==> config.mk <==
export PLATFORM = asap7
export DESIGN_NAME = spi_xfer_ctrl
export DESIGN_NICKNAME = d
export VERILOG_FILES = /design/src/rtl/spi_xfer_ctrl.sv
export SDC_FILE = /design/constraint.sdc
export NUM_CORES = 1
export LEC_CHECK = 0
export ABC_AREA = 1
export BUFFER_PORTS_ARGS = -buffer_cell BUFx4_ASAP7_75t_R
export CORE_ASPECT_RATIO = 1.75
export CORE_UTILIZATION = 50
export CORNER = TC
export CTS_BUF_LIST = BUFx16f_ASAP7_75t_R
export CTS_CLUSTER_SIZE = 28
export DETAILED_ROUTE_END_ITERATION = 12
export PLACE_DENSITY = 0.74
export SETUP_SLACK_MARGIN = 10.0
export SKIP_LAST_GASP = 1
export SYNTH_ARGS = -nofsm -noshare
export SYNTH_HDL_FRONTEND = slang
export SYNTH_SLANG_ARGS = --single-unit
==> constraint.sdc <==
# times in ps, capacitances in fF
create_clock -name CLK -period 205 [get_ports CLK]
set_input_delay 41 -clock CLK [delete_from_list [all_inputs] [get_ports CLK]]
set_output_delay 41 -clock CLK [all_outputs]
set_load 5 [all_outputs]
==> src/rtl/spi_xfer_ctrl.sv <==
`default_nettype none
// ============================================================================
//  Module   : spi_xfer_ctrl
//  Purpose  : SPI transaction sequencer. It frames a 1..MAX_BYTES transfer
//             on top of a byte-level SPI engine through the getByte/BUSY/
//             RxData handshake. It adds an SS setup delay, an optional
//             inter-byte gap and an optional stall watchdog.
//  Revision : 1.0 - initial release
// ----------------------------------------------------------------------------
//  Optional feature macro: SPI_XFER_TIMEOUT_EN
//    defined   : Init/Wait stall watchdog; aborts to Done with ERR=1
//    undefined : ERR tied low, Init/Wait wait indefinitely
// ----------------------------------------------------------------------------
//  Ports
//    CLK     in   system clock, all state updates on the falling edge
//    RST     in   asynchronous reset, active low
//    sndRec  in   start request (level, sampled in Idle)
//    LEN     in   byte count; 0 or >MAX_BYTES means MAX_BYTES
//    DIN     in   transmit data, MSB-aligned (top byte goes first)
//    BUSY    in   byte engine busy
//    RxData  in   last received byte, valid when BUSY falls
//    SS      out  slave select, active low
//    getByte out  byte transfer request to the engine
//    sndData out  byte presented to the engine
//    DOUT    out  received data, right-aligned, unused upper bytes zero
//    DONE    out  high while in Done
//    ERR     out  watchdog abort flag
// ============================================================================
module spi_xfer_ctrl #(
  parameter int MAX_BYTES   = 5,
  parameter int LEN_W       = 3,
  parameter int SETUP_CYC   = 1,
  parameter int GAP_CYC     = 0,
  parameter int TIMEOUT_CYC = 255
) (
  input  logic                   CLK,
  input  logic                   RST,
  input  logic                   sndRec,
  input  logic [LEN_W-1:0]       LEN,
  input  logic [8*MAX_BYTES-1:0] DIN,
  input  logic                   BUSY,
  input  logic [7:0]             RxData,
  output logic                   SS,
  output logic                   getByte,
  output logic [7:0]             sndData,
  output logic [8*MAX_BYTES-1:0] DOUT,
  output logic                   DONE,
  output logic                   ERR
);

  localparam int c_DW      = 8 * MAX_BYTES;
  localparam int c_CNT_W   = $clog2(MAX_BYTES + 1);
  localparam int c_DLY_MAX = (SETUP_CYC > GAP_CYC) ? SETUP_CYC : GAP_CYC;
  localparam int c_DLY_W   = $clog2(c_DLY_MAX + 1);

  typedef enum logic [2:0] {
    S_IDLE  = 3'd0,
    S_SETUP = 3'd1,
    S_INIT  = 3'd2,
    S_WAIT  = 3'd3,
    S_CHECK = 3'd4,
    S_GAP   = 3'd5,
    S_DONE  = 3'd6
  } state_t;

  state_t               r_state;
  state_t               w_next;
  logic [c_DW-1:0]      r_tx;
  logic [c_DW-1:0]      r_rx;
  logic [c_DW-1:0]      r_dout;
  logic [c_CNT_W-1:0]   r_cnt;
  logic [c_CNT_W-1:0]   r_len;
  logic [c_DLY_W-1:0]   r_dly;
  logic [c_CNT_W-1:0]   w_len_eff;
  logic [c_DW-1:0]      w_rx_next;
  logic                 w_last;
  logic                 w_wdog_hit;

  // Out-of-range lengths (0 or above MAX_BYTES) run a full-size transfer.
  assign w_len_eff = ((LEN == '0) || (LEN > LEN_W'(MAX_BYTES)))
                     ? c_CNT_W'(MAX_BYTES) : c_CNT_W'(LEN);

  assign w_rx_next = {r_rx[c_DW-9:0], RxData};
  assign w_last    = (r_cnt == r_len);

`ifdef SPI_XFER_TIMEOUT_EN
  localparam int c_WD_W = $clog2(TIMEOUT_CYC + 1);

  logic [c_WD_W-1:0] r_wdog;
  logic              r_err;

  assign w_wdog_hit = ((r_state == S_INIT) || (r_state == S_WAIT)) &&
                      (r_wdog == c_WD_W'(TIMEOUT_CYC - 1));

  // Any state change clears the watchdog, so it restarts on every entry to
  // Init or Wait and only accumulates while the FSM sits in one of them.
  always_ff @(negedge CLK or negedge RST) begin
    if (!RST) begin
      r_wdog <= '0;
    end else if (w_next != r_state) begin
      r_wdog <= '0;
    end else if ((r_state == S_INIT) || (r_state == S_WAIT)) begin
      r_wdog <= r_wdog + c_WD_W'(1);
    end
  end

  always_ff @(negedge CLK or negedge RST) begin
    if (!RST) begin
      r_err <= 1'b0;
    end else if ((r_state == S_IDLE) && sndRec) begin
      r_err <= 1'b0;
    end else if (w_wdog_hit) begin
      r_err <= 1'b1;
    end
  end

  assign ERR = r_err;
`else
  localparam int c_unused_timeout = TIMEOUT_CYC;

  assign w_wdog_hit = 1'b0;
  assign ERR        = 1'b0;
`endif

  // --------------------------------------------------------------------------
  // FSM state register
  // --------------------------------------------------------------------------
  always_ff @(negedge CLK or negedge RST) begin
    if (!RST) begin
      r_state <= S_IDLE;
    end else begin
      r_state <= w_next;
    end
  end

  // --------------------------------------------------------------------------
  // FSM next state and outputs
  // --------------------------------------------------------------------------
  always_comb begin
    w_next  = r_state;
    SS      = 1'b1;
    getByte = 1'b0;
    sndData = 8'h00;
    DONE    = 1'b0;

    case (r_state)
      S_IDLE: begin
        if (sndRec) begin
          w_next = S_SETUP;
        end
      end

      S_SETUP: begin
        SS = 1'b0;
        if (r_dly == c_DLY_W'(SETUP_CYC - 1)) begin
          w_next = S_INIT;
        end
      end

      S_INIT: begin
        SS      = 1'b0;
        getByte = 1'b1;
        sndData = r_tx[c_DW-1 -: 8];
        if (BUSY) begin
          w_next = S_WAIT;
        end
      end

      S_WAIT: begin
        SS = 1'b0;
        if (!BUSY) begin
          w_next = S_CHECK;
        end
      end

      S_CHECK: begin
        SS = 1'b0;
        if (w_last) begin
          w_next = S_DONE;
        end else if (GAP_CYC > 0) begin
          w_next = S_GAP;
        end else begin
          w_next = S_INIT;
        end
      end

      S_GAP: begin
        SS = 1'b0;
        if (r_dly == c_DLY_W'(GAP_CYC - 1)) begin
          w_next = S_INIT;
        end
      end

      S_DONE: begin
        DONE = 1'b1;
        if (!sndRec) begin
          w_next = S_IDLE;
        end
      end

      default: begin
        w_next = S_IDLE;
      end
    endcase

    // Watchdog abort overrides the normal Init/Wait exits.
    if (w_wdog_hit) begin
      w_next = S_DONE;
    end
  end

  // --------------------------------------------------------------------------
  // Datapath: shift registers, byte counter, delay counter, DOUT
  // --------------------------------------------------------------------------
  always_ff @(negedge CLK or negedge RST) begin
    if (!RST) begin
      r_tx   <= '0;
      r_rx   <= '0;
      r_dout <= '0;
      r_cnt  <= '0;
      r_len  <= '0;
      r_dly  <= '0;
    end else begin
      case (r_state)
        S_IDLE: begin
          r_tx  <= DIN;
          r_rx  <= '0;
          r_cnt <= '0;
          r_len <= w_len_eff;
          r_dly <= '0;
        end

        S_SETUP: begin
          r_dly <= r_dly + c_DLY_W'(1);
        end

        S_INIT: begin
          if (BUSY && !w_wdog_hit) begin
            r_cnt <= r_cnt + c_CNT_W'(1);
          end
        end

        S_CHECK: begin
          r_rx  <= w_rx_next;
          r_tx  <= {r_tx[c_DW-9:0], 8'h00};
          r_dly <= '0;
          // DOUT takes the complete received word in one step, on the same
          // edge that enters Done, so it is never seen partially updated.
          if (w_last) begin
            r_dout <= w_rx_next;
          end
        end

        S_GAP: begin
          r_dly <= r_dly + c_DLY_W'(1);
        end

        default: begin
        end
      endcase
    end
  end

  assign DOUT = r_dout;

endmodule
`default_nettype wire
==> asap7_excerpts/config.mk <==
# Excerpt of asap7/config.mk
# A value set with ?= is a default, which the design's own settings replace.
export DONT_USE_CELLS          = *x1p*_ASAP7* *xp*_ASAP7*
export DONT_USE_CELLS          += SDF* ICG*
export IO_PLACER_H             ?= M4
export IO_PLACER_V             ?= M5
export MIN_ROUTING_LAYER       ?= M2
export MIN_CLK_ROUTING_LAYER   ?= M4
export MAX_ROUTING_LAYER       ?= M7
==> asap7_excerpts/tech.lef <==
# Excerpt of asap7/lef/asap7_tech_1x_201209.lef
LAYER M1
  TYPE ROUTING ;
  DIRECTION VERTICAL ;
  PITCH 0.036 ;
  WIDTH 0.018 ;
END M1
LAYER M2
  TYPE ROUTING ;
  DIRECTION HORIZONTAL ;
  WIDTH 0.018 ;
  PITCH 0.045 0.036 ;
END M2
LAYER M3
  TYPE ROUTING ;
  DIRECTION VERTICAL ;
  PITCH 0.036 ;
  WIDTH 0.018 ;
END M3
LAYER M4
  TYPE ROUTING ;
  DIRECTION HORIZONTAL ;
  PITCH 0.048 ;
  WIDTH 0.024 ;
END M4
LAYER M5
  TYPE ROUTING ;
  DIRECTION VERTICAL ;
  PITCH 0.048 ;
  WIDTH 0.024 ;
END M5
LAYER M6
  TYPE ROUTING ;
  DIRECTION HORIZONTAL ;
  PITCH 0.064 ;
  WIDTH 0.032 ;
END M6
LAYER M7
  TYPE ROUTING ;
  DIRECTION VERTICAL ;
  PITCH 0.064 ;
  WIDTH 0.032 ;
  TYPE ROUTING ;
  DIRECTION VERTICAL ;
END M7
# Excerpt of asap7/lef/asap7sc7p5t_28_R_1x_220121a.lef
SITE asap7sc7p5t
  CLASS CORE ;
  SIZE 0.054 BY 0.270 ;
END asap7sc7p5t
==> asap7_excerpts/setRC.tcl <==
# Excerpt of asap7/setRC.tcl
# kohm/um and fF/um, for estimates until the routed wires are extracted.
set_layer_rc -layer M2 -resistance 4.62311E-02 -capacitance 1.84542E-01
set_layer_rc -layer M3 -resistance 3.63251E-02 -capacitance 1.53955E-01
set_layer_rc -layer M4 -resistance 2.03083E-02 -capacitance 1.89434E-01
set_layer_rc -layer M5 -resistance 1.93005E-02 -capacitance 1.71593E-01
set_layer_rc -layer M6 -resistance 1.18619E-02 -capacitance 1.76146E-01
set_layer_rc -layer M7 -resistance 1.25311E-02 -capacitance 1.47030E-01
set_wire_rc -signal -resistance 3.23151E-02 -capacitance 1.73323E-01
set_wire_rc -clock -resistance 5.13971E-02 -capacitance 1.44549E-01
==> asap7_excerpts/cells.lib <==
/* Excerpt of the cell library that the flow read, with its values unchanged. Cells: for some kinds
   of gate, the type with the most total area after synthesis of run 1. The tables are samples, cut
   to their first index points. All files have the units and conditions of the first. Other cells,
   attributes and tables are omitted. */
/* asap7/lib/NLDM/asap7sc7p5t_AO_RVT_TT_nldm_211120.lib.gz */
library (asap7sc7p5t_AO_RVT_TT_nldm_211120) {
  delay_model : table_lookup;
  capacitive_load_unit (1,ff);
  leakage_power_unit : "1pW";
  time_unit : "1ps";
  voltage_unit : "1V";
  input_threshold_pct_fall : 50;
  input_threshold_pct_rise : 50;
  nom_temperature : 25;
  nom_voltage : 0.7;
  output_threshold_pct_fall : 50;
  output_threshold_pct_rise : 50;
  slew_lower_threshold_pct_fall : 10;
  slew_lower_threshold_pct_rise : 10;
  slew_upper_threshold_pct_fall : 90;
  slew_upper_threshold_pct_rise : 90;
  operating_conditions (PVT_0P7V_25C) {
    process : 1;
    temperature : 25;
    voltage : 0.7;
  }
  cell (AO221x1_ASAP7_75t_R) {
    area : 0.1458;
    leakage_power () {
      value : 116.07;
    }
    pin (Y) {
      direction : output;
      function : "(A1 * A2) + (B1 * B2) + (C)";
    }
    pin (A1) {
      direction : input;
      capacitance : 0.47191;
      rise_capacitance : 0.464921;
      fall_capacitance : 0.47191;
    }
    pin (A2) {
      direction : input;
      capacitance : 0.437606;
      rise_capacitance : 0.435392;
      fall_capacitance : 0.437606;
    }
    pin (B1) {
      direction : input;
      capacitance : 0.517836;
      rise_capacitance : 0.517645;
      fall_capacitance : 0.517836;
    }
    pin (B2) {
      direction : input;
      capacitance : 0.484954;
      rise_capacitance : 0.484954;
      fall_capacitance : 0.479405;
    }
    pin (C) {
      direction : input;
      capacitance : 0.481658;
      rise_capacitance : 0.475252;
      fall_capacitance : 0.481658;
    }
  }
}
/* asap7/lib/NLDM/asap7sc7p5t_INVBUF_RVT_TT_nldm_220122.lib.gz */
library (asap7sc7p5t_INVBUF_RVT_TT_nldm_211120) {
  power_lut_template (power_template_7x7_x1) {
    variable_1 : input_transition_time;
    variable_2 : total_output_net_capacitance;
  }
  cell (INVx1_ASAP7_75t_R) {
    area : 0.04374;
    leakage_power () {
      value : 51.1588;
    }
    pin (Y) {
      direction : output;
      function : "!A";
      internal_power () {
        related_pin : "A";
        rise_power (power_template_7x7_x1) {
          index_1 ("5, 10");
          index_2 ("0.72, 1.44, 2.88");
          values ( \
            "0.121576, 0.124757, 0.126906", \
            "0.116237, 0.119238, 0.120157" \
          );
        }
      }
    }
    pin (A) {
      direction : input;
      capacitance : 0.619928;
      rise_capacitance : 0.619928;
      fall_capacitance : 0.619647;
    }
  }
}
/* asap7/lib/NLDM/asap7sc7p5t_SEQ_RVT_TT_nldm_220123.lib */
library (asap7sc7p5t_SEQ_RVT_TT_nldm_220123) {
  power_lut_template (passive_power_template_7x1) {
    variable_1 : input_transition_time;
  }
  cell (DFFASRHQNx1_ASAP7_75t_R) {
    area : 0.37908;
    leakage_power () {
      value : 288.555;
    }
    pin (QN) {
      direction : output;
      function : "IQN";
    }
    pin (CLK) {
      direction : input;
      capacitance : 0.462899;
      rise_capacitance : 0.462899;
      fall_capacitance : 0.461096;
      internal_power () {
        when : "(!D * !RESETN * !SETN * !QN)";
        rise_power (passive_power_template_7x1) {
          index_1 ("5, 10, 20");
          values ( \
            "0.267014, 0.264108, 0.259228" \
          );
        }
      }
    }
    pin (D) {
      direction : input;
      capacitance : 0.561679;
      rise_capacitance : 0.561679;
      fall_capacitance : 0.558755;
    }
    pin (RESETN) {
      direction : input;
      capacitance : 0.73979;
      rise_capacitance : 0.73979;
      fall_capacitance : 0.737324;
    }
    pin (SETN) {
      direction : input;
      capacitance : 1.07945;
      rise_capacitance : 1.07724;
      fall_capacitance : 1.07945;
    }
    ff (IQN,IQNN) {
      clear : "!SETN";
      clocked_on : "CLK";
      next_state : "!D";
      preset : "!RESETN";
    }
  }
}
/* asap7/lib/NLDM/asap7sc7p5t_SIMPLE_RVT_TT_nldm_211120.lib.gz */
library (asap7sc7p5t_SIMPLE_RVT_TT_nldm_211120) {
  cell (AND2x2_ASAP7_75t_R) {
    area : 0.08748;
    leakage_power () {
      value : 149.786;
    }
    pin (Y) {
      direction : output;
      function : "(A * B)";
    }
    pin (A) {
      direction : input;
      capacitance : 0.483326;
      rise_capacitance : 0.483326;
      fall_capacitance : 0.470103;
    }
    pin (B) {
      direction : input;
      capacitance : 0.526322;
      rise_capacitance : 0.526025;
      fall_capacitance : 0.526322;
    }
  }
  cell (NOR2x1_ASAP7_75t_R) {
    area : 0.08748;
    leakage_power () {
      value : 82.0628;
    }
    pin (Y) {
      direction : output;
      function : "(!A * !B)";
    }
    pin (A) {
      direction : input;
      capacitance : 1.00136;
      rise_capacitance : 0.963743;
      fall_capacitance : 1.00136;
    }
    pin (B) {
      direction : input;
      capacitance : 1.01718;
      rise_capacitance : 1.01718;
      fall_capacitance : 1.01471;
    }
  }
}
Cells and area after synthesis of run 1, for the excerpt's cell types
Cells by type: DFFASRHQNx1 (count 122, area of all instances 46.248 um^2); INVx1 (count 123, area of all instances 5.380 um^2); AO221x1 (count 32, area of all instances 4.666 um^2); NOR2x1 (count 48, area of all instances 4.199 um^2); AND2x2 (count 34, area of all instances 2.974 um^2); types not in the excerpt (25) (count 181, area of all instances 19.698 um^2); all cells (count 540, area of all instances 83.164 um^2).

==> results.py, run 1 <==
metrics = {
    "status": {
        "status": "finished with violations",
        "violations": "negative setup slack",
    },
    "yosys": {
        "yosys.area_share.simple_pct": 12.9,
        "yosysSeqAreaShare_pct": 55.6,
        "ys.flop_type": "DFFASRHQNx1",
        "netlist_area_um2": 83.2,
        "syn-instance-count": 540,
        "syn_avg_cell_area_um2": 0.154,
        "synthAdderAreaFrac_pct": 0,
        "yosys.area.top_type": "DFFASRHQNx1",
        "netlist_top_cells_area": "DFFASRHQNx1, INVx1, AO221x1, AO22x1, NOR2x1",
        "async_flop_share_pct": 100,
        "synth_cell_types": 30,
        "yosys.area.top_type_share_pct": 55.6,
        "ys_seq_elements": 122,
        "synth_xor_area_share_pct": 0.771,
        "synth_compound_area_share_pct": 19.8,
        "yosysWarnings": 1,
        "synth_comb_area_leader": "compound AO/OA/AOI/OAI gates",
    },
    "setup_path": {
        "end_kind": "primary output",
        "startpoint_type": "flop",
        "arrival_ps": 345,
        "critical_path_required_ps": 164,
        "worstSetupPathType": "flop to primary output",
        "crit_start": "r_state[2]$_DFFE_NN0P_",
        "rr_startpoint": "r_state[1]$_DFFE_NN0P_",
        "crit_fanout": 4,
    },
    "grt": {
        "grtUsagem3_pct": 23.9,
        "m2_usage_pct": 18.5,
        "grt_pass1_wl_um": 3070,
        "grt_pass1_vias": 6823,
        "track_usage_pct": 10.7,
        "top_usage_layer": "M3",
        "m4_usage_pct": 4.98,
        "grt_max_degree": 32,
        "grt_overflow_total": 0,
    },
    "floorplan": {
        "die_x_um": 11.7,
        "core-area_um2": 163,
        "io_pins": 107,
        "row_count": 62,
        "chipHeight_um": 19.1,
        "dieArea_um2": 224,
        "start_util_pct": 51.1,
    },
    "clock_network": {
        "cts_made_buffers": 17,
        "cts_tree": "done",
        "clockBufferDepth": 2,
        "cts_sinks": 122,
        "clk_pin_slew_ps": 9,
        "clock_latency_ps": 69,
        "h-tree-depth": 4,
        "clockRootBuffer": "BUFx16f",
    },
    "route": {
        "antenna_left": 0,
        "wl_um": 1940,
        "dr.first_iter.drc_count": 164,
        "num_vias": 6673,
        "wl_per_cell_um": 1.69,
        "post-route-drc-count": 0,
        "route.m3.wl_um": 1090,
        "dr_wl_m4_um": 199,
        "avgViaCountPerCell": 5.82,
        "firstDrtPassIters": 4,
        "wl_m2_um": 555,
    },
    "timing": {
        "worst_slack_ps": -181,
        "setup_viol": 172,
        "tightest_slew_ps": 54.1,
        "rsz0062_at_grt": "yes",
        "hold_viol_final": 0,
        "max_slew_margin_pct": 83.1,
        "slew_violations": 0,
        "skew_ps": 7.64,
    },
    "placement": {
        "port_buffers": 105,
        "dp_hpwl_um": 1250,
        "pre_cts_slack_ps": -118,
        "routabilityCongestion": 0.520,
    },
    "cells_and_area": {
        "num_antenna_cells": 0,
        "area_growth_pct": 60.1,
        "seqCellArea_um2": 46.2,
        "final_cell_mix": "INVx1, DFFASRHQNx1, TIEHIx1",
        "drive_gt1_share_pct": 41.7,
        "multi_input_area_um2": 28.9,
        "fillers": 687,
        "mostFrequentLayoutCell": "INVx1",
        "final_nets": 1066,
    },
    "flow_run": {
        "maxCapViolations": 0,
    },
    "pwr": {
        "cellLeakagePower_nw": 125,
        "p_per_area_nw_per_um2": 30100,
        "power_mw": 4.01,
        "peakVddDrop_mv": 11.9,
    },
    "worst_hold_path": {
        "hold_path.class": "flop to flop",
        "min-delay-start": "r_rx[4]$_DFFE_NN0P_",
    },
}
## cell families (layout without fill, tap and decap cells)
logic type / count (synthesis) / in the layout
buf+inv: 162 / 522
compound gates: 136 / 136
flops: 122 / 122
simple gates: 114 / 115
xor+xnor: 4 / 4
other cells: 2 / 123
## final cells by class
cell class	instances	share of cell area, %
flip-flops and latches	122	34.7
multi-input cells	255	21.7
repair buffers	243	21.3
clock inverters	132	5.76
inverters	127	4.89
clock buffers	20	4.82
tie cells	123	4.04
well taps	124	2.72
## metal layers
layer | vias to the layer above | part of all wire [%]
M4 | 120 | 10
M7 | - | 0
M3 | 489 | 56
M5 | 0 | 4.6
M6 | 0 | 0
M1 | 2546 | -
M2 | 3518 | 29
## metrics by stage
step / utilization (%) / hold slack, ps / TNS (ps) / instance area (um^2) / std cells
floorplan: - / 57.8 / -3540 / 90.9 / 661
global placement: 67.8 / 67.1 / -11245 / 110 / 944
detailed placement: 67.8 / 67.7 / -11627 / 110 / 944
CTS: 80.6 / 66.6 / -19008 / 131 / 1130
global route: 81.8 / 65.9 / -16963 / 133 / 1146
finish: 81.8 / 65.4 / -15749 / 133 / 1146
## critical path, cell delays in order (launching register included)
cell         delay [ps]
DFFASRHQNx1          73
BUFx6f               31
NAND2x2              13
INVx2                 9
OA21x2               25
BUFx6f               19
## registers in the layout, indices dropped and copies added (netlist names)
register  cells
DOUT         40
r_cnt         3
r_dly         1
r_len         3
r_rx         32
r_state       3
r_tx         40
## timing repair
item / CTS / global route
pin swaps: 13 / 8
resized for setup: 125 / 13
gates cloned: 6 / 2
hold buffers: 0 / 0
setup buffers: 29 / 20
setup endpoints to repair: 173 / 173
## path summary, 6_finish.rpt
| path | slack (ps) | to | cells past startpoint |
|---|---|---|---|
| max in group asynchronous | 67 | r_tx[24]$_DFFE_NN0P_ | 2 |
| worst max register to register | -102 | DOUT[1]$_DFFE_NN0P_ | 10 |
| worst min register to register | 65 | r_rx[12]$_DFFE_NN0P_ | 2 |
| worst max-delay path | -181 | SS | 5 |
| min in group asynchronous | 104 | DOUT[10]$_DFFE_NN0P_ | 2 |
| worst min-delay path | 65 | r_rx[12]$_DFFE_NN0P_ | 2 |
## Yosys cell counts, types with 2 or more instances
| master | n |
|---|---|
| AO21x1 | 8 |
| BUFx6f | 8 |
| AO21x2 | 39 |
| NOR2x1 | 48 |
| AO22x1 | 32 |
| DFFASRHQNx1 | 122 |
| INVx2 | 4 |
| OA21x2 | 3 |
| BUFx2 | 17 |
| NAND2x2 | 4 |
| XNOR2x2 | 3 |
| BUFx3 | 5 |
| INVx1 | 123 |
| OR2x2 | 2 |
| NOR3x1 | 3 |
| OAI21x1 | 5 |
| AO32x1 | 8 |
| NOR2x2 | 4 |
| BUFx4f | 4 |
| AND2x2 | 34 |
| NAND2x1 | 10 |
| AND3x1 | 8 |
| AO221x1 | 32 |
| AOI21x1 | 8 |
## report_power, final
| part | switching, mW | internal (mW) |
|---|---|---|
| Sequential | 0.0944 | 0.853 |
| Combinational | 0.791 | 0.876 |
| Clock | 0.589 | 0.802 |
| Total | 1.47 | 2.53 |
Power figures use the tool's default switching activity.
==> run 2, diff against run 1 <==
ABC_AREA = default   (was 1)
==> run 2 against run 1 <==
The flow still finishes with violations (negative setup slack); clock-buffer cell count up 1; sequential power increased by 37%; worst setup slack got worse by 7.9 ps; die area rose by 0.37%; critical endpoint unchanged.
==> results.py, run 2 <==
metrics = {
    "status": {
        "status": "finished with violations",
        "violations": "negative setup slack",
    },
    "setup_path": {
        "cpPeakStageDelay_ps": 62,
        "cp.depth": 4,
        "startpoint_type": "flop",
        "end_kind": "primary output",
        "worstPathBufferInverterCount": 2,
        "crit_fanout": 7,
        "worstSetupPathType": "flop to primary output",
        "cp_slowest_cell": "DFFASRHQNx1",
        "arrival_ps": 353,
        "critical_path_required_ps": 164,
        "worst_r2r_path_depth": 10,
        "critical-path-top-delay-family": "buffers and inverters",
        "path_cells": "BUFx3 -> AND3x1 -> AO21x2 -> BUFx4",
    },
    "yosys": {
        "syn-instance-count": 537,
        "ys.flop_type": "DFFASRHQNx1",
        "yosys.area.top_type_share_pct": 55.4,
        "ys_seq_elements": 122,
        "synth_compound_area_share_pct": 21.6,
        "netlist_area_um2": 83.5,
        "yosys.area_share.simple_pct": 14.3,
        "yosysMostFrequentCell": "DFFASRHQNx1",
        "yosysSeqAreaShare_pct": 55.4,
        "async_flop_share_pct": 100,
        "yosys.area.top_type": "DFFASRHQNx1",
        "synth_cell_types": 29,
        "synthAdderAreaFrac_pct": 0,
        "syn_avg_cell_area_um2": 0.156,
        "synthTopCellsByCount": "DFFASRHQNx1, INVx1, NAND2x1",
        "synth_comb_area_leader": "compound AO/OA/AOI/OAI gates",
        "yosysWarnings": 1,
        "netlist_top_cells_area": "DFFASRHQNx1, NAND2x1, OA21x2, AOI21x1, OA211x2",
        "synth_xor_area_share_pct": 1.19,
    },
    "timing": {
        "tightest_slew_ps": 164,
        "hold_viol_final": 0,
        "worst_slack_ps": -189,
        "skew_ps": 11.0,
        "rsz0062_at_grt": "yes",
        "max_slew_margin_pct": 48.6,
        "setup_tns_ps": -14684,
        "slew_violations": 0,
        "setup_viol": 173,
    },
    "pwr": {
        "peakVddDrop_mv": 21.3,
        "seqPwrFrac_pct": 23.8,
        "switching_share_pct": 38.1,
        "cellLeakagePower_nw": 130,
        "switching_power_mw": 2.09,
        "p_clk_share_pct": 26.0,
        "intPower_mw": 3.39,
        "p_per_area_nw_per_um2": 38900,
        "combPwrFrac_pct": 50.2,
    },
    "floorplan": {
        "chipHeight_um": 19.1,
        "row_count": 63,
        "io_pins": 107,
        "start_util_pct": 50.5,
        "die_x_um": 11.8,
        "dieArea_um2": 225,
        "core-area_um2": 165,
    },
    "cells_and_area": {
        "final_nets": 1088,
        "num_antenna_cells": 0,
        "drive_gt1_share_pct": 46.3,
        "mostFrequentLayoutCell": "INVx1",
        "final_cell_mix": "INVx1, DFFASRHQNx1, TIEHIx1",
        "area_growth_pct": 68.7,
    },
    "clock_network": {
        "clockRootBuffer": "BUFx16f",
        "clk_pin_slew_ps": 10,
        "h-tree-depth": 4,
        "clock_latency_ps": 72,
        "cts_tree": "done",
        "cts_sinks": 122,
        "cts_made_buffers": 17,
        "clockBufferDepth": 2,
    },
    "route": {
        "num_vias": 7402,
        "avgViaCountPerCell": 6.32,
        "wl_per_cell_um": 2.09,
        "wl_um": 2450,
        "antenna_left": 0,
        "dr.first_iter.drc_count": 102,
        "post-route-drc-count": 0,
        "firstDrtPassIters": 4,
    },
    "flow_run": {
        "maxCapViolations": 0,
    },
    "grt": {
        "grt_max_degree": 91,
        "grt_pass1_vias": 7504,
        "track_usage_pct": 12.7,
        "grt_pass1_wl_um": 3590,
        "grt_overflow_total": 0,
    },
    "placement": {
        "port_buffers": 105,
        "routabilityCongestion": 0.548,
        "dp_hpwl_um": 1300,
        "pre_cts_slack_ps": -117,
    },
    "worst_hold_path": {
        "hold_path.class": "flop to flop",
        "min_path_cells": 1,
    },
}
## run 2: cell types whose count changed in the layout (fill, tap and decap cells not counted), moves of 28 or more
cell     before  now
INVx1       201  150
NOR2x1       45    0
AO221x1      32    0
OA21x2        3   44
NAND2x2       7   40
OR3x1         0   42
AO21x2       39    1
AND2x2       29    1
AO22x1       32    2
OA211x2       0   34
## run 2: through the flow
stage	area [um^2]	utilization [%]	power, mW	hold WS (ps)	instances
3_3_place_gp	110	66.8	3.33	56.5	930
5_1_grt	141	85.2	5.64	57.4	1172
4_1_cts	137	83.0	5.26	56.6	1149
3_5_place_dp	110	66.8	3.37	56.9	930
6_report	141	85.2	5.48	56.8	1172
2_1_floorplan	93.2	-	2.83	54.8	658
## run 2: path summary, 6_finish.rpt
path / from / end / slack, ps
setup reg to reg: r_state[0]$_DFFE_NN0P_ / DOUT[26]$_DFFE_NN0P_ / -91
max in group asynchronous: RST / r_tx[26]$_DFFE_NN0P_ / 68
setup / recovery: r_state[2]$_DFFE_NN0P_ / SS / -189
hold reg to reg: r_tx[23]$_DFFE_NN0P_ / r_tx[23]$_DFFE_NN0P_ / 57
hold / removal: r_tx[23]$_DFFE_NN0P_ / r_tx[23]$_DFFE_NN0P_ / 57
min in group asynchronous: RST / DOUT[1]$_DFFE_NN0P_ / 102
## run 2: per-layer routing
layer	wire, um	vias up	global-route usage (%)
M3	1430	643	28.8
M1	-	2657	-
M2	625	3939	21.4
M4	254	163	5.57
M6	0	0	0
M7	0	-	0
M5	144	0	6.38
## run 2: logic make-up (layout without fill, tap and decap cells)
family          after synthesis  count (layout)
flops                       122             122
buf+inv                     108             495
other cells                   2             123
compound gates              164             164
xor+xnor                      6               6
simple gates                135             136
## run 2: layout make-up
class,count,area [um^2]
repair buffers,273,34.3
clock buffers,21,6.74
well taps,126,3.67
tie cells,123,5.38
multi-input cells,306,34.1
inverters,68,3.69
flip-flops and latches,122,46.2
clock inverters,133,6.82
fillers,573,24.4
## run 2: power groups by stage
| stage | clock network [mW] | logic, mW | registers, mW |
|---|---|---|---|
| CTS | 1.40 | 2.58 | 1.29 |
| finish | 1.43 | 2.75 | 1.30 |
| detailed placement | 0.136 | 1.94 | 1.30 |
| global route | 1.49 | 2.83 | 1.32 |
| global placement | 0.136 | 1.91 | 1.29 |
| floorplan | 0.136 | 1.42 | 1.27 |
## run 2: timing repair
item,CTS,global route
pin swaps,48,16
setup endpoints to repair,172,173
hold buffers,0,0
setup buffers,47,24
gates resized for setup,207,31
gates cloned,19,2
==> run 3, diff against run 2 <==
BUFFER_PORTS_ARGS = -buffer_cell BUFx2_ASAP7_75t_R   (was -buffer_cell BUFx4_ASAP7_75t_R)
CORE_MARGIN = 1.5   (was default)
==> run 3 against run 2 <==
The flow still finishes with violations (negative setup slack); via count grew 1.1%; clock skew grew 2.9 ps; non-clock buffer count shrank 6; total power shrank 3.4%; first-iteration DRC count grew 77%; utilization shrank 1.5 points; clock power shrank 3%; critical path type unchanged; largest cell class unchanged.
==> results.py, run 3 (synthesis gave the netlist of run 2 again) <==
metrics = {
    "setup_path": {
        "startpoint_type": "flop",
        "cp_slowest_cell": "DFFASRHQNx1",
        "end_kind": "primary output",
        "path_cells": "AND2x4 -> NAND2x2 -> BUFx3 -> NOR2x2 -> BUFx2",
        "worstSetupPathType": "flop to primary output",
        "crit_fanout": 3,
        "critical_path_required_ps": 164,
        "arrival_ps": 359,
        "cpPeakStageDelay_ps": 65,
    },
    "placement": {
        "dp_hpwl_um": 1380,
        "port_buffers": 105,
        "routabilityCongestion": 0.559,
    },
    "clock_network": {
        "cts_tree": "done",
        "cts_made_buffers": 17,
        "h-tree-depth": 4,
        "clk_pin_slew_ps": 9,
        "cts_sinks": 122,
        "clock_latency_ps": 74,
        "clockBufferDepth": 2,
        "clockRootBuffer": "BUFx16f",
    },
    "timing": {
        "setup_viol": 172,
        "max_slew_margin_pct": 47.3,
        "setup_tns_ps": -14412,
        "skew_ps": 13.9,
        "rsz0062_at_grt": "yes",
        "tightest_slew_ps": 168,
        "worst_slack_ps": -195,
        "slew_violations": 0,
        "hold_viol_final": 0,
    },
    "worst_hold_path": {
        "hold_path.class": "flop to flop",
    },
    "pwr": {
        "switching_power_mw": 2.05,
        "seqPwrFrac_pct": 24.5,
        "switching_share_pct": 38.7,
        "cellLeakagePower_nw": 122,
        "peakVddDrop_mv": 20.8,
        "p_clk_share_pct": 26.1,
        "intPower_mw": 3.25,
        "p_per_area_nw_per_um2": 38900,
        "combPwrFrac_pct": 49.4,
    },
    "cells_and_area": {
        "area_growth_pct": 63.2,
        "drive_gt1_share_pct": 46.1,
        "final_util_pct": 83.8,
        "final_nets": 1081,
        "final_cell_mix": "INVx1, DFFASRHQNx1, TIEHIx1",
        "fillers": 614,
        "multi_input_area_um2": 33.9,
        "seqCellArea_um2": 46.2,
        "num_antenna_cells": 0,
        "mostFrequentLayoutCell": "INVx1",
    },
    "route": {
        "antenna_left": 0,
        "dr.first_iter.drc_count": 181,
        "firstDrtPassIters": 4,
        "post-route-drc-count": 0,
        "avgViaCountPerCell": 6.44,
        "num_vias": 7487,
        "wl_um": 2410,
        "wl_per_cell_um": 2.07,
    },
    "floorplan": {
        "core-area_um2": 163,
        "chipHeight_um": 20.1,
        "row_count": 62,
        "die_x_um": 12.8,
        "start_util_pct": 51.3,
        "dieArea_um2": 257,
        "io_pins": 107,
    },
    "grt": {
        "grt_pass1_vias": 7352,
        "grt_overflow_total": 0,
        "grt_max_degree": 72,
        "grt_pass1_wl_um": 3610,
        "track_usage_pct": 11.0,
    },
    "flow_run": {
        "maxCapViolations": 0,
    },
    "status": {
        "violations": "negative setup slack",
        "status": "finished with violations",
    },
}
## run 3: cell types whose count changed in the layout (fill, tap and decap cells not counted), sizes merged
cell,previous run,this run
AND2,5,4
BUF,294,287
INV,198,200
CKINVDC,3,1
## run 3: final timing paths
check	startpoint	endpoint	slack, ps	cells after the start
setup / recovery	r_state[0]$_DFFE_NN0P_	sndData[6]	-195	5
hold reg to reg	r_tx[16]$_DFFE_NN0P_	r_tx[16]$_DFFE_NN0P_	57	1
min in group asynchronous	RST	DOUT[30]$_DFFE_NN0P_	91	2
max in group asynchronous	RST	r_tx[8]$_DFFE_NN0P_	71	2
setup reg to reg	r_state[1]$_DFFE_NN0P_	DOUT[32]$_DFFE_NN0P_	-90	9
hold / removal	r_tx[16]$_DFFE_NN0P_	r_tx[16]$_DFFE_NN0P_	57	1
## run 3: power groups by stage
| stage | logic, mW | registers, mW | clock network, mW |
|---|---|---|---|
| global placement | 1.85 | 1.29 | 0.136 |
| floorplan | 1.42 | 1.27 | 0.136 |
| finish | 2.62 | 1.30 | 1.38 |
| global route | 2.69 | 1.31 | 1.44 |
| detailed placement | 1.88 | 1.30 | 0.136 |
| CTS | 2.45 | 1.29 | 1.36 |
## run 3: area by class of cell
class / instances / area share (%)
Tap cell: 124 / 2.65
Clock inverter: 133 / 4.75
Timing Repair Buffer: 267 / 22.4
Clock buffer: 20 / 4.71
Inverter: 68 / 2.72
Tie cell: 123 / 3.95
Sequential cell: 122 / 33.9
Multi-Input combinational cell: 305 / 24.9
## run 3: timing repair
| item | in CTS | in global routing |
|---|---|---|
| setup buffers | 42 | 25 |
| gates cloned | 19 | 1 |
| hold buffers | 0 | 0 |
| endpoints found under the setup margin | 172 | 173 |
| pin swaps | 35 | 21 |
| gates resized for setup | 222 | 35 |
| endpoints found under the hold margin | 0 | 0 |
## run 3: worst max-delay path: cells and delay by family (launching register included)
kind	cells	cell delay, ps
DFF	1	65
buffers and inverters	2	56
and+or+nand+nor	3	59
## run 3: layer usage
metal	vias to the layer above	global-route usage, %	routed length, um	share of wire, %
M1	2641	-	-	-
M2	3998	18.3	619	26
M3	703	24.7	1370	57
M4	145	4.35	284	12
M5	0	5.94	132	5.5
M6	0	0	0	0
M7	-	0	0	0
## run 3: stage by stage
stage	power, mW	instances	area (um^2)	setup slack [ps]	hold slack, ps
4_1_cts	5.09	1141	133	-192	56.9
2_1_floorplan	2.83	658	93.2	-153	54.8
6_report	5.30	1162	136	-195	56.8
3_3_place_gp	3.28	930	108	-126	56.5
3_5_place_dp	3.32	930	108	-129	57.1
5_1_grt	5.45	1162	136	-203	58.2
